**src/rtl/uart_tx_arbiter.sv**
```systemverilog
// uart_tx_arbiter: shares one UART transmitter between the boot and CPU byte ports,
// granting round-robin (boot-only while booting) and sequencing strobe, done-wait and guard gap.
module uart_tx_arbiter #(
    parameter int TMO_W       = 16,
    parameter int TIMEOUT_CYC = 50000,
    parameter int GAP_CYC     = 2
) (
    input  logic       clk,
    input  logic       rst,
    input  logic       booting,
    input  logic       boot_valid,
    input  logic [7:0] boot_data,
    output logic       boot_ready,
    input  logic       cpu_valid,
    input  logic [7:0] cpu_data,
    output logic       cpu_ready,
    output logic       uart_transmit,
    output logic [7:0] uart_txd_data,
    input  logic       uart_txd_done,
    input  logic       err_clr,
    output logic       busy,
    output logic       grant_id,
    output logic       timeout_err
);
    localparam logic [1:0] S_IDLE = 2'd0;
    localparam logic [1:0] S_SEND = 2'd1;
    localparam logic [1:0] S_WAIT = 2'd2;
    localparam logic [1:0] S_GAP  = 2'd3;
    localparam int GW = (GAP_CYC > 1) ? $clog2(GAP_CYC) : 1;
    localparam logic [TMO_W-1:0] TMO_LAST = TMO_W'(TIMEOUT_CYC - 1);
    localparam logic [GW-1:0] GAP_LAST = GW'((GAP_CYC > 0) ? GAP_CYC - 1 : 0);
    localparam logic [1:0] S_AFTER = (GAP_CYC == 0) ? S_IDLE : S_GAP;

    logic [1:0]       r_state;
    logic [TMO_W-1:0] r_tmo;
    logic [GW-1:0]    r_gap;
    logic             r_last;
    logic             r_grant;
    logic             r_err;
    logic [7:0]       r_data;
    logic             w_idle;
    logic             w_sel_boot;
    logic             w_sel_cpu;
    logic             w_done;
    logic             w_tmo_hit;

    // r_last = 1 means the CPU had the last grant, so boot wins the next tie
    assign w_idle        = !rst && r_state == S_IDLE;
    assign w_sel_boot    = boot_valid && (booting || !cpu_valid || r_last);
    assign w_sel_cpu     = !booting && cpu_valid && (!boot_valid || !r_last);
    assign boot_ready    = w_idle && w_sel_boot;
    assign cpu_ready     = w_idle && w_sel_cpu;
    assign w_done        = r_state == S_WAIT && uart_txd_done;
    assign w_tmo_hit     = r_state == S_WAIT && !uart_txd_done && r_tmo == TMO_LAST;
    assign uart_transmit = r_state == S_SEND;
    assign busy          = r_state != S_IDLE;
    assign uart_txd_data = r_data;
    assign grant_id      = r_grant;
    assign timeout_err   = r_err;

    always_ff @(posedge clk) begin
        if (rst) begin
            r_state <= S_IDLE;
            r_tmo   <= '0;
            r_gap   <= '0;
            r_last  <= 1'b1;
            r_grant <= 1'b0;
            r_err   <= 1'b0;
            r_data  <= 8'h00;
        end else begin
            r_err <= w_tmo_hit || (r_err && !err_clr);
            case (r_state)
                S_IDLE: begin
                    if (boot_ready || cpu_ready) begin
                        r_state <= S_SEND;
                        r_data  <= cpu_ready ? cpu_data : boot_data;
                        r_grant <= cpu_ready;
                        r_last  <= cpu_ready;
                    end
                end
                S_SEND: begin
                    r_state <= S_WAIT;
                    r_tmo   <= '0;
                end
                S_WAIT: begin
                    if (w_done || w_tmo_hit) begin
                        r_state <= S_AFTER;
                        r_gap   <= '0;
                    end else begin
                        r_tmo <= r_tmo + 1'b1;
                    end
                end
                default: begin
                    if (r_gap == GAP_LAST) r_state <= S_IDLE;
                    else r_gap <= r_gap + 1'b1;
                end
            endcase
        end
    end
endmodule

```
**config.mk**
```make
export PLATFORM = asap7
export DESIGN_NAME = uart_tx_arbiter
export DESIGN_NICKNAME = d
export VERILOG_FILES = /design/src/rtl/uart_tx_arbiter.sv
export SDC_FILE = /design/constraint.sdc
export NUM_CORES = 1
export LEC_CHECK = 0
export ABC_AREA = 1
export BUFFER_PORTS_ARGS = -buffer_cell BUFx2_ASAP7_75t_R
export CELL_PAD_IN_SITES_DETAIL_PLACEMENT = 0
export CELL_PAD_IN_SITES_GLOBAL_PLACEMENT = 1
export CORE_MARGIN = 1
export CORE_UTILIZATION = 35
export CORNER = BC
export DETAILED_ROUTE_END_ITERATION = 6
export HOLD_SLACK_MARGIN = 10.0
export PLACE_DENSITY_LB_ADDON = 0.3
export SLEW_MARGIN = 30
export SYNTH_ARGS = -nofsm -noshare
export SYNTH_HDL_FRONTEND = slang
export SYNTH_SLANG_ARGS = --single-unit
```
**constraint.sdc**
```tcl
# times in ps, capacitances in fF
create_clock -name clk -period 510 [get_ports clk]
set_input_delay 102 -clock clk [delete_from_list [all_inputs] [get_ports clk]]
set_output_delay 102 -clock clk [all_outputs]
set_load 0.5 [all_outputs]
```
==> results of run 1 <==
worst max path at each step:
stage	end	depth (start not counted)	slack (ps)
after global routing	cpu_ready	6	135
after detailed placement	cpu_ready	6	144
final	cpu_ready	6	148
after CTS	cpu_ready	6	144
after global placement	cpu_ready	6	147
after floorplan	cpu_ready	6	214
cell families after synthesis:
kind of cell	after synthesis	share of synthesized area (%)
AOI/OAI and AO/OA	59	22.1
DFF	30	28.4
and+or+nand+nor	109	39.3
buffers and inverters	51	10.1
metal layers:
layer | vias to the layer above | global-route usage (%) | part of all wire (%)
M1 | 859 | - | -
M4 | 33 | 2.04 | 5.3
M5 | 0 | 2.12 | 5.6
M6 | 0 | 0 | 0
M2 | 1037 | 12.6 | 42
M3 | 71 | 10.7 | 47
M7 | - | 0 | 0
state kept, by name, summed over array words and instances (netlist names):
signal	flops
timeout_err	1
r_last	1
uart_txd_data	8
grant_id	1
r_state	2
r_tmo	16
r_gap	1
synth_stat cells (7+ instances only):
library cell | number | area, sq um
AOI211x1 | 9 | 1.57
AND2x2 | 11 | 0.962
NAND2x1 | 30 | 2.62
DFFHQNx1 | 30 | 8.75
NOR2x2 | 7 | 1.02
AO21x1 | 19 | 1.66
OAI21x1 | 8 | 0.933
INVx1 | 38 | 1.66
AOI21x1 | 18 | 2.10
NOR2x1 | 29 | 2.54
NAND3x1 | 14 | 2.25
through the flow:
stage               total power, mW  setup WS, ps  util [%]  std cells
global route                  0.271           135      41.2        353
global placement              0.195           147      40.2        346
CTS                           0.264           144      41.2        353
floorplan                     0.181           214         -        249
detailed placement            0.195           144      40.2        346
finish                        0.261           148      41.2        353
report_power, final:
group,internal [mW],switching [mW]
registers,0.100,0.00795
clock network,0.0395,0.0315
logic,0.0319,0.0505
cell type report:
cell class | instances | share of cell area (%)
multi-input combinational | 168 | 53.4
sequential | 30 | 24.8
timing repair buffer | 36 | 7.43
inverter | 44 | 6.44
tap | 68 | 5.61
clock buffer | 7 | 2.35
==> metrics.md, run 1 <==
| Metric | Value |
|---|---|
| Via density | 5.67 |
| Hold wc startpoint | r_tmo[5] |
| Clk buf depth | 2 |
| CP startpoint kind | primary input |
| Rows | 34 |
| DR vias | 2,000 |
| Io pins | 37 |
| Crit path max fanout | 19 |
| N_diodes | 0 |
| Core area | 85.8 sq um |
| Crit path buffers/inverters | 4 |
| Tot GR Track Use | 5.61% |
| Status | complete, no violations |
| Final nets | 308 |
| Global-route wire length before repair | 903 microns |
| H-tree levels | 2 |
| Final setup violation count | 0 |
| HP Class | flop to flop |
| Final hold slack | 37.5 ps |
| Achievable frequency | 2.76 GHz |
| Asr flop ratio synth | 0% |
| DRT antenna net count | 0 |
| Reg2Reg Depth | 8 |
| Placed inst area | 34.5 sq um |
| WL M4 | 29 microns |
| Clock sink count | 30 |
| Max Clock Skew | 2.88 ps |
| Root Driver | BUFx2 |
| FF-to-FF setup slack | 247 ps |
| Yosys Warn Count | 1 |
| Vias in the first global route | 2,026 |
| Mapped Cells | 249 |
| Cell mode on critical path | BUFx2 |
| IO Port Bufs | 36 |
| Final Wtd Congestion | 0.515 |
| Final period demand of the worst path | 362 ps |
| Fill cells | 470 |
| MaxCap Viol Count | 0 |
| Gr ovfl total | 0 |
| Critical path class | primary input to output port |
| Initial Utilization | 35.9% |
| Post-CTS sizing | 0 |
| Unrepaired setup endpoints after global routing | false |
| Worst r2r src | r_state[0] |
| Share of cells above drive strength 1 | 28.4% |
| R2R Path End | r_tmo[0] |
| Critical path capture point type | output port |
| Worst hold endpoint | r_tmo[5] |
| Full die area | 129 sq um |
| Leakage power | 20.1 nW |
| Die Span Y | 11.4 microns |
| Setup_tns | 0 ps |
| Power per Cell Area | 7400 nW/um^2 |
| FF+latch count, synth | 30 |
| Min-Delay Path Depth | 1 |
| Sequential cell area | 8.75 sq um |
| Clock transition at path regs | 21 ps |
| Distinct cells, synth | 28 |
| Final period utilization | 71.0% |
| Peak VDD IR | 0.00143 V |
| Clock buffer count from CTS | 5 |
| Critical path startpoint | rst |
| Worst-Margin Slew | 150 ps |
| CP Data Arrival Time | 260 ps |
| Synthesized area | 30.7 sq um |
| Critical Path RT | 408 ps |
| Hold_buf cts | 0 |
| Syn_nets | 272 |
| Final Instance Area | 35.3 sq um |
| Multi-input logic area | 18.9 sq um |
| DP Wirelength | 430 microns |
| M3 routed WL | 257 microns |
| Crit-path slowest cell | BUFx2 |
| Max-slew violations | 0 |
| Largest net degree at the start of global routing | 20 |
| Hold Violations, Final | 0 |
| Sequential-to-total area share from yosys stat | 28.4% |
| Top_reg_cell synth | DFFHQNx1 |
| First-iteration detailed-routing DRC count | 24 |
| Worst path max stage delay | 37 ps |
| Layout Area Growth over Synthesis | 14.9% |
| WL/cell | 1.56 microns |
| Most common cell after layout, fill and taps aside | BUFx2 |
| CTS tree | done |
| Router iterations before antenna repair | 3 |
| Avg Cell Area, Syn | 0.123 sq um |
| Wire length on M2 | 230 microns |
| Die X | 11.4 microns |
| CP delay by family, top | buffers and inverters |
| WL final | 549 microns |
| Relative slew slack | 53.1% |
| Ordered list of cells on the worst path | BUFx2, INVx6, AND3x1, NAND2x1, INVx3, BUFx2 |
| Most frequent cells in the layout | BUFx2 (41), INVx1 (38), NAND2x1 (30), DFFHQNx1 (30), NOR2x1 (29) |
| Setup Buffers After CTS | 0 |
| Later-pin clock latency in the skew report | 37 ps |
| Drt drc | 0 |
Power figures use the tool's default switching activity.
==> run 2, diff against run 1 <==
clock period = 360 ps   (was 510 ps; I/O delays follow)
==> metrics.md, run 2 (same netlist as run 1, synthesis figures left out) <==
| Metric | Value |
|---|---|
| Status | complete, no violations |
| WL final | 557 microns (+1.5%) |
| Vias in the first global route | 2,105 (+3.9%) |
| Leakage power | 20.3 nW (+1.0%) |
| M3 routed WL | 262 microns (+1.9%) |
| Initial Utilization | 35.9% (unchanged) |
| Clock buffer count from CTS | 5 (unchanged) |
| Via density | 5.78 (+2.1%) |
| Most frequent cells in the layout | BUFx2 (41), INVx1 (38), NAND2x1 (30), DFFHQNx1 (30), NOR2x1 (29) |
| WL M4 | 26 microns (-10%) |
| Global-route wire length before repair | 922 microns (+2.1%) |
| Tot GR Track Use | 5.71% (+0.11 points) |
| Final period utilization | 78.1% |
| Worst path max stage delay | 63 ps (+27 ps) |
| Critical path capture point type | output port |
| Wire length on M2 | 240 microns (+4.3%) |
| DRT antenna net count | 0 (unchanged) |
| Fill cells | 460 (-2.1%) |
| Peak VDD IR | 0.00219 V (+53%) |
| First-iteration detailed-routing DRC count | 16 (-33%) |
| Worst-Margin Slew | 90.7 ps (-59.4 ps) |
| Final Wtd Congestion | 0.502 (-2.5%) |
| Placed insts | 348 (+0.58%) |
| Final cell count without fillers | 355 (+0.57%) |
| Unrepaired setup endpoints after global routing | false |
| Most common cell after layout, fill and taps aside | BUFx2 |
| Later-pin clock latency in the skew report | 37 ps (about the same) |
| Drt drc | 0 (unchanged) |
| N_diodes | 0 (unchanged) |
| DR vias | 2,053 (+2.7%) |
| Gr ovfl total | 0 (unchanged) |
| Max Clock Skew | 2.95 ps (+0.0732 ps) |
| Die X | 11.4 microns (unchanged) |
| Relative slew slack | 71.6% (+19 points) |
| Critical Path RT | 288 ps (-120 ps) |
| Full die area | 129 sq um (unchanged) |
| Final worst slack | 79.0 ps (-68.8 ps) |
| Setup_tns | 0 ps (unchanged) |
| Largest net degree at the start of global routing | 19 (-5.0%) |
| Critical path class | flop to output port |
| Max FFs per register | 16 (unchanged) |
| Core area | 85.8 sq um (unchanged) |
| Clock transition at path regs | 21 ps (about the same) |
| Router iterations before antenna repair | 2 (-1) |
| Share of cells above drive strength 1 | 28.9% (+0.50 points) |
| CP Data Arrival Time | 209 ps (-51 ps) |
| WL/cell | 1.57 microns (+0.89%) |
| Layout Area Growth over Synthesis | 15.5% |
| Achievable frequency | 3.56 GHz |
| Setup Buffers After CTS | 0 (unchanged) |
| Crit path max fanout | 11 (-8) |
| Rows | 34 (unchanged) |
| Clock sink count | 30 (unchanged) |
| Die Span Y | 11.4 microns (unchanged) |
| Power per Cell Area | 10,500 nW/um^2 (+41%) |
| Crit-path slowest cell | DFFHQNx1 |
| Hold_buf cts | 0 (unchanged) |
| MaxCap Viol Count | 0 (unchanged) |
| DP Wirelength | 436 microns (+1.4%) |
| IO Port Bufs | 36 (unchanged) |
| Setup slack at placement | 89.0 ps (-54.7 ps) |
| Ordered list of cells on the worst path | AND3x1, NAND2x1, INVx3, BUFx2 |
| Io pins | 37 (unchanged) |
| Max-slew violations | 0 (unchanged) |
| CTS tree | done |
| H-tree levels | 2 (unchanged) |
| Final nets | 310 (+0.65%) |
| Clk buf depth | 2 (unchanged) |
| Final period demand of the worst path | 281 ps |
| Final setup violation count | 0 (unchanged) |
| CP startpoint kind | flop |
| Largest reg by FF count | r_tmo |
| Hold Violations, Final | 0 (unchanged) |
| Post-CTS sizing | 0 (unchanged) |
| HP Class | flop to flop |
| Root Driver | BUFx2 |
## run 2: layout make-up
class,instances,area [sq um],area share [%]
flip-flops and latches,30,8.75,24.6
repair buffers,38,2.80,7.88
inverters,44,2.27,6.40
well taps,68,1.98,5.58
multi-input cells,168,18.9,53.2
clock buffers,7,0.831,2.34
## run 2: metrics by stage
step	hold WS [ps]	instance area, sq um	util (%)	power [mW]
final	37.1	35.5	41.4	0.371
after global routing	38.4	35.5	41.4	0.384
after CTS	37.4	35.5	41.4	0.375
after detailed placement	37.2	34.7	40.4	0.277
after global placement	36.8	34.7	40.4	0.277
after floorplan	35.8	30.7	-	0.256
## run 2: report_power, final
group          total (mW)  switching (mW)  internal (mW)
logic               0.118          0.0719         0.0459
registers           0.153          0.0112          0.142
clock network       0.101          0.0446         0.0560
## run 2: routing by layer
metal  part of all wire [%]  track usage, %  vias up
M1                        -               -      863
M7                        0               0        -
M5                      5.0            1.72        0
M4                      4.7            2.01       35
M2                       43            12.9     1105
M3                       47            11.2       50
M6                        0               0        0
## run 2: path summary, 6_finish.rpt
check | from | endpoint | slack, ps | cells past startpoint
min reg2reg | r_tmo[5] | r_tmo[5] | 37 | 1
min | r_tmo[5] | r_tmo[5] | 37 | 1
max reg2reg | r_state[0] | r_gap | 126 | 8
max | r_state[0] | cpu_ready | 79 | 4
## run 2: critical path: cells and delay by family, from the launching register on
family	cells	cell delay (ps)
buffers and inverters	2	43
DFF	1	63
and+or+nand+nor	2	63
==> run 3, diff against run 2 <==
ABC_AREA = 0   (was 1)
clock period = 280 ps   (was 360 ps; I/O delays follow)
==> metrics.md, run 3 <==
| Metric | Value |
|---|---|
| Top_reg_cell synth | DFFHQNx1 |
| Worst-Margin Slew | 78.9 ps (-11.9 ps) |
| Status | complete, no violations |
| Die Span Y | 10.1 microns (-11%) |
| Most common cell in the netlist | DFFHQNx1 |
| Wire length on M2 | 185 microns (-23%) |
| Synthesized area | 22.9 sq um (-25%) |
| Relative slew slack | 75.4% (+3.7 points) |
| Full die area | 102 sq um (-21%) |
| Setup_tns | 0 ps (unchanged) |
| DR vias | 1,725 (-16%) |
| Asr flop ratio synth | 0% (unchanged) |
| Share of the synthesized area in the top cell type | 38.2% (+9.7 points) |
| Critical path class | flop to output port |
| Most frequent cells in the layout | BUFx2 (41), DFFHQNx1 (30), INVx1 (23) |
| Core area | 63.0 sq um (-27%) |
| Most common cell after layout, fill and taps aside | BUFx2 |
| Global-route wire length before repair | 743 microns (-19%) |
| Clock buffer count from CTS | 5 (unchanged) |
| FF+latch count, synth | 30 (unchanged) |
| Root Driver | BUFx2 |
| Via density | 6.03 (+4.3%) |
| Final Instance Area | 27.6 sq um (-22%) |
| Rows | 29 (-15%) |
| Internal | 262 uW (+7.6%) |
| Clock transition at path regs | 20 ps (about the same) |
| WL/cell | 1.54 microns (-1.9%) |
| Synth top area cells | DFFHQNx1 (38%), OR3x1 (7.3%), OA211x2 (6.6%), NOR2x1 (6.5%), AND2x2 (5.0%) |
| Compound-Gate Fraction of Synth Area | 20.2% (-1.9 points) |
| Clock share of power | 23.1% (-4.0 points) |
| Final setup violation count | 0 (unchanged) |
| WL M4 | 39 microns (+50%) |
| Syn_nets | 211 (-22%) |
| Final period utilization | 96.2% |
| Setup Buffers After CTS | 0 (unchanged) |
| Later-pin clock latency in the skew report | 36 ps (about the same) |
| Power per Cell Area | 13,400 nW/um^2 (+28%) |
| Share of cells above drive strength 1 | 39.5% (+11 points) |
| Sw Share | 29.0% (-5.3 points) |
| Area leader, netlist | DFFHQNx1 |
| Simple-gate share of the synthesized area | 33.2% (-6.1 points) |
| P_sw | 107 uW (-16%) |
| Distinct cells, synth | 26 (-7.1%) |
| Io pins | 37 (unchanged) |
| Vias in the first global route | 1,670 (-21%) |
| Final Wtd Congestion | 0.509 (+1.3%) |
| Sequential-to-total area share from yosys stat | 38.2% (+9.7 points) |
| Crit path max fanout | 11 (unchanged) |
| Router iterations before antenna repair | 3 (+1) |
| Drt drc | 0 (unchanged) |
| M3 routed WL | 192 microns (-27%) |
| Final period demand of the worst path | 269 ps |
| Critical Path RT | 224 ps (-64 ps) |
| CP startpoint kind | flop |
| Post-synthesis xor/xnor area fraction | 1.40% (+1.4 points) |
| HP Class | primary input to flop |
| Clk buf depth | 2 (unchanged) |
| CTS tree | done |
| Avg Cell Area, Syn | 0.122 sq um (-1.3%) |
| MaxCap Viol Count | 0 (unchanged) |
| Peak VDD IR | 0.00218 V (about the same) |
| Largest reg by FF count | r_tmo |
| Layout Area Growth over Synthesis | 20.6% |
| First-iteration detailed-routing DRC count | 34 (+18) |
| Hold Violations, Final | 0 (unchanged) |
| CP Data Arrival Time | 213 ps (+4 ps) |
| Top cells by count, synth | DFFHQNx1 (30), INVx1 (23), OR3x1 (19) |
| Adder-cell share of the synthesized area | 0% (unchanged) |
| N_diodes | 0 (unchanged) |
| Max Clock Skew | 2.76 ps (-0.189 ps) |
| Initial Utilization | 36.4% (+0.53 points) |
| Yosys Warn Count | 1 (unchanged) |
| Final hold slack | 31.0 ps (-6.10 ps) |
| H-tree levels | 2 (unchanged) |
| IO Port Bufs | 36 (unchanged) |
| Placed insts | 280 (-20%) |
| Placed inst area | 27.2 sq um (-22%) |
| Hold_buf cts | 0 (unchanged) |
| Die X | 10.1 microns (-11%) |
| Mapped Cells | 188 (-24%) |
| Achievable frequency | 3.71 GHz |
| WL final | 440 microns (-21%) |
| Proportion of power drawn by combinational gates | 27.2% (-4.5 points) |
| Max FFs per register | 16 (unchanged) |
| Unrepaired setup endpoints after global routing | false |
| Leakage power | 17.3 nW (-14%) |
| Final nets | 252 (-19%) |
| Critical path capture point type | output port |
| Sequential Power Share | 49.7% (+8.5 points) |
| DRT antenna net count | 0 (unchanged) |
| Final cell count without fillers | 286 (-19%) |
| Post-CTS sizing | 0 (unchanged) |
| Largest family of logic cells by synthesized area | simple AND/OR/NAND/NOR gates |
| Clock sink count | 30 (unchanged) |
| DP Wirelength | 331 microns (-24%) |
| Tot GR Track Use | 5.72% (+0.010 points) |
| Largest net degree at the start of global routing | 17 (-2) |
| Max-slew violations | 0 (unchanged) |
| Gr ovfl total | 0 (unchanged) |
run 3: stage by stage:
step / worst slack, ps / util (%) / power (mW)
after floorplan: 35.7 / - / 0.265
after global routing: 2.30 / 43.9 / 0.382
after CTS: 10.3 / 43.9 / 0.373
after global placement: 35.8 / 43.1 / 0.292
after detailed placement: 33.9 / 43.1 / 0.291
final: 10.6 / 43.9 / 0.369
run 3: worst max-delay path, stage by stage, from the launching register on:
cell and delay [ps]:
DFFHQNx1 54, NAND2x1 15, OR3x1 22, OR2x2 26, INVx1 33, BUFx2 22
run 3: logic make-up (layout without fill, tap and decap cells):
| logic type | Yosys count | after routing |
|---|---|---|
| AND/OR/NAND/NOR | 83 | 83 |
| flip-flops | 30 | 30 |
| AO/OA/AOI/OAI | 42 | 42 |
| buffers and inverters | 31 | 71 |
| XOR/XNOR | 2 | 2 |
run 3: area by class of cell:
type / count / area [sq um]
fill: 365 / 35.4
multi-input combinational: 127 / 12.6
sequential: 30 / 8.75
timing repair buffer: 42 / 3.15
tap: 58 / 1.69
inverter: 23 / 1.01
clock buffer: 6 / 0.481
run 3: path summary, 6_finish.rpt:
check	slack (ps)	endpoint	cells after the start	from
min	31	r_tmo[12]	2	rst
max	11	cpu_ready	5	r_state[0]
min reg2reg	42	grant_id	2	grant_id
max reg2reg	36	r_tmo[15]	6	r_tmo[1]
run 3: power by group through the flow:
stage                     sequential (mW)  combinational, mW  clock, mW
after CTS                           0.183              0.102     0.0873
after floorplan                     0.190             0.0759          0
after detailed placement            0.190              0.101          0
after global placement              0.190              0.102          0
final                               0.183              0.101     0.0853
after global routing                0.184              0.107     0.0920
run 3: layer usage:
layer / vias to the layer above / global-route usage (%) / share of wire (%)
M1: 728 / - / -
M2: 881 / 13.0 / 42
M3: 90 / 10.3 / 44
M4: 26 / 2.19 / 8.9
M5: 0 / 2.75 / 5.2
M6: 0 / 0 / 0
M7: - / 0 / 0
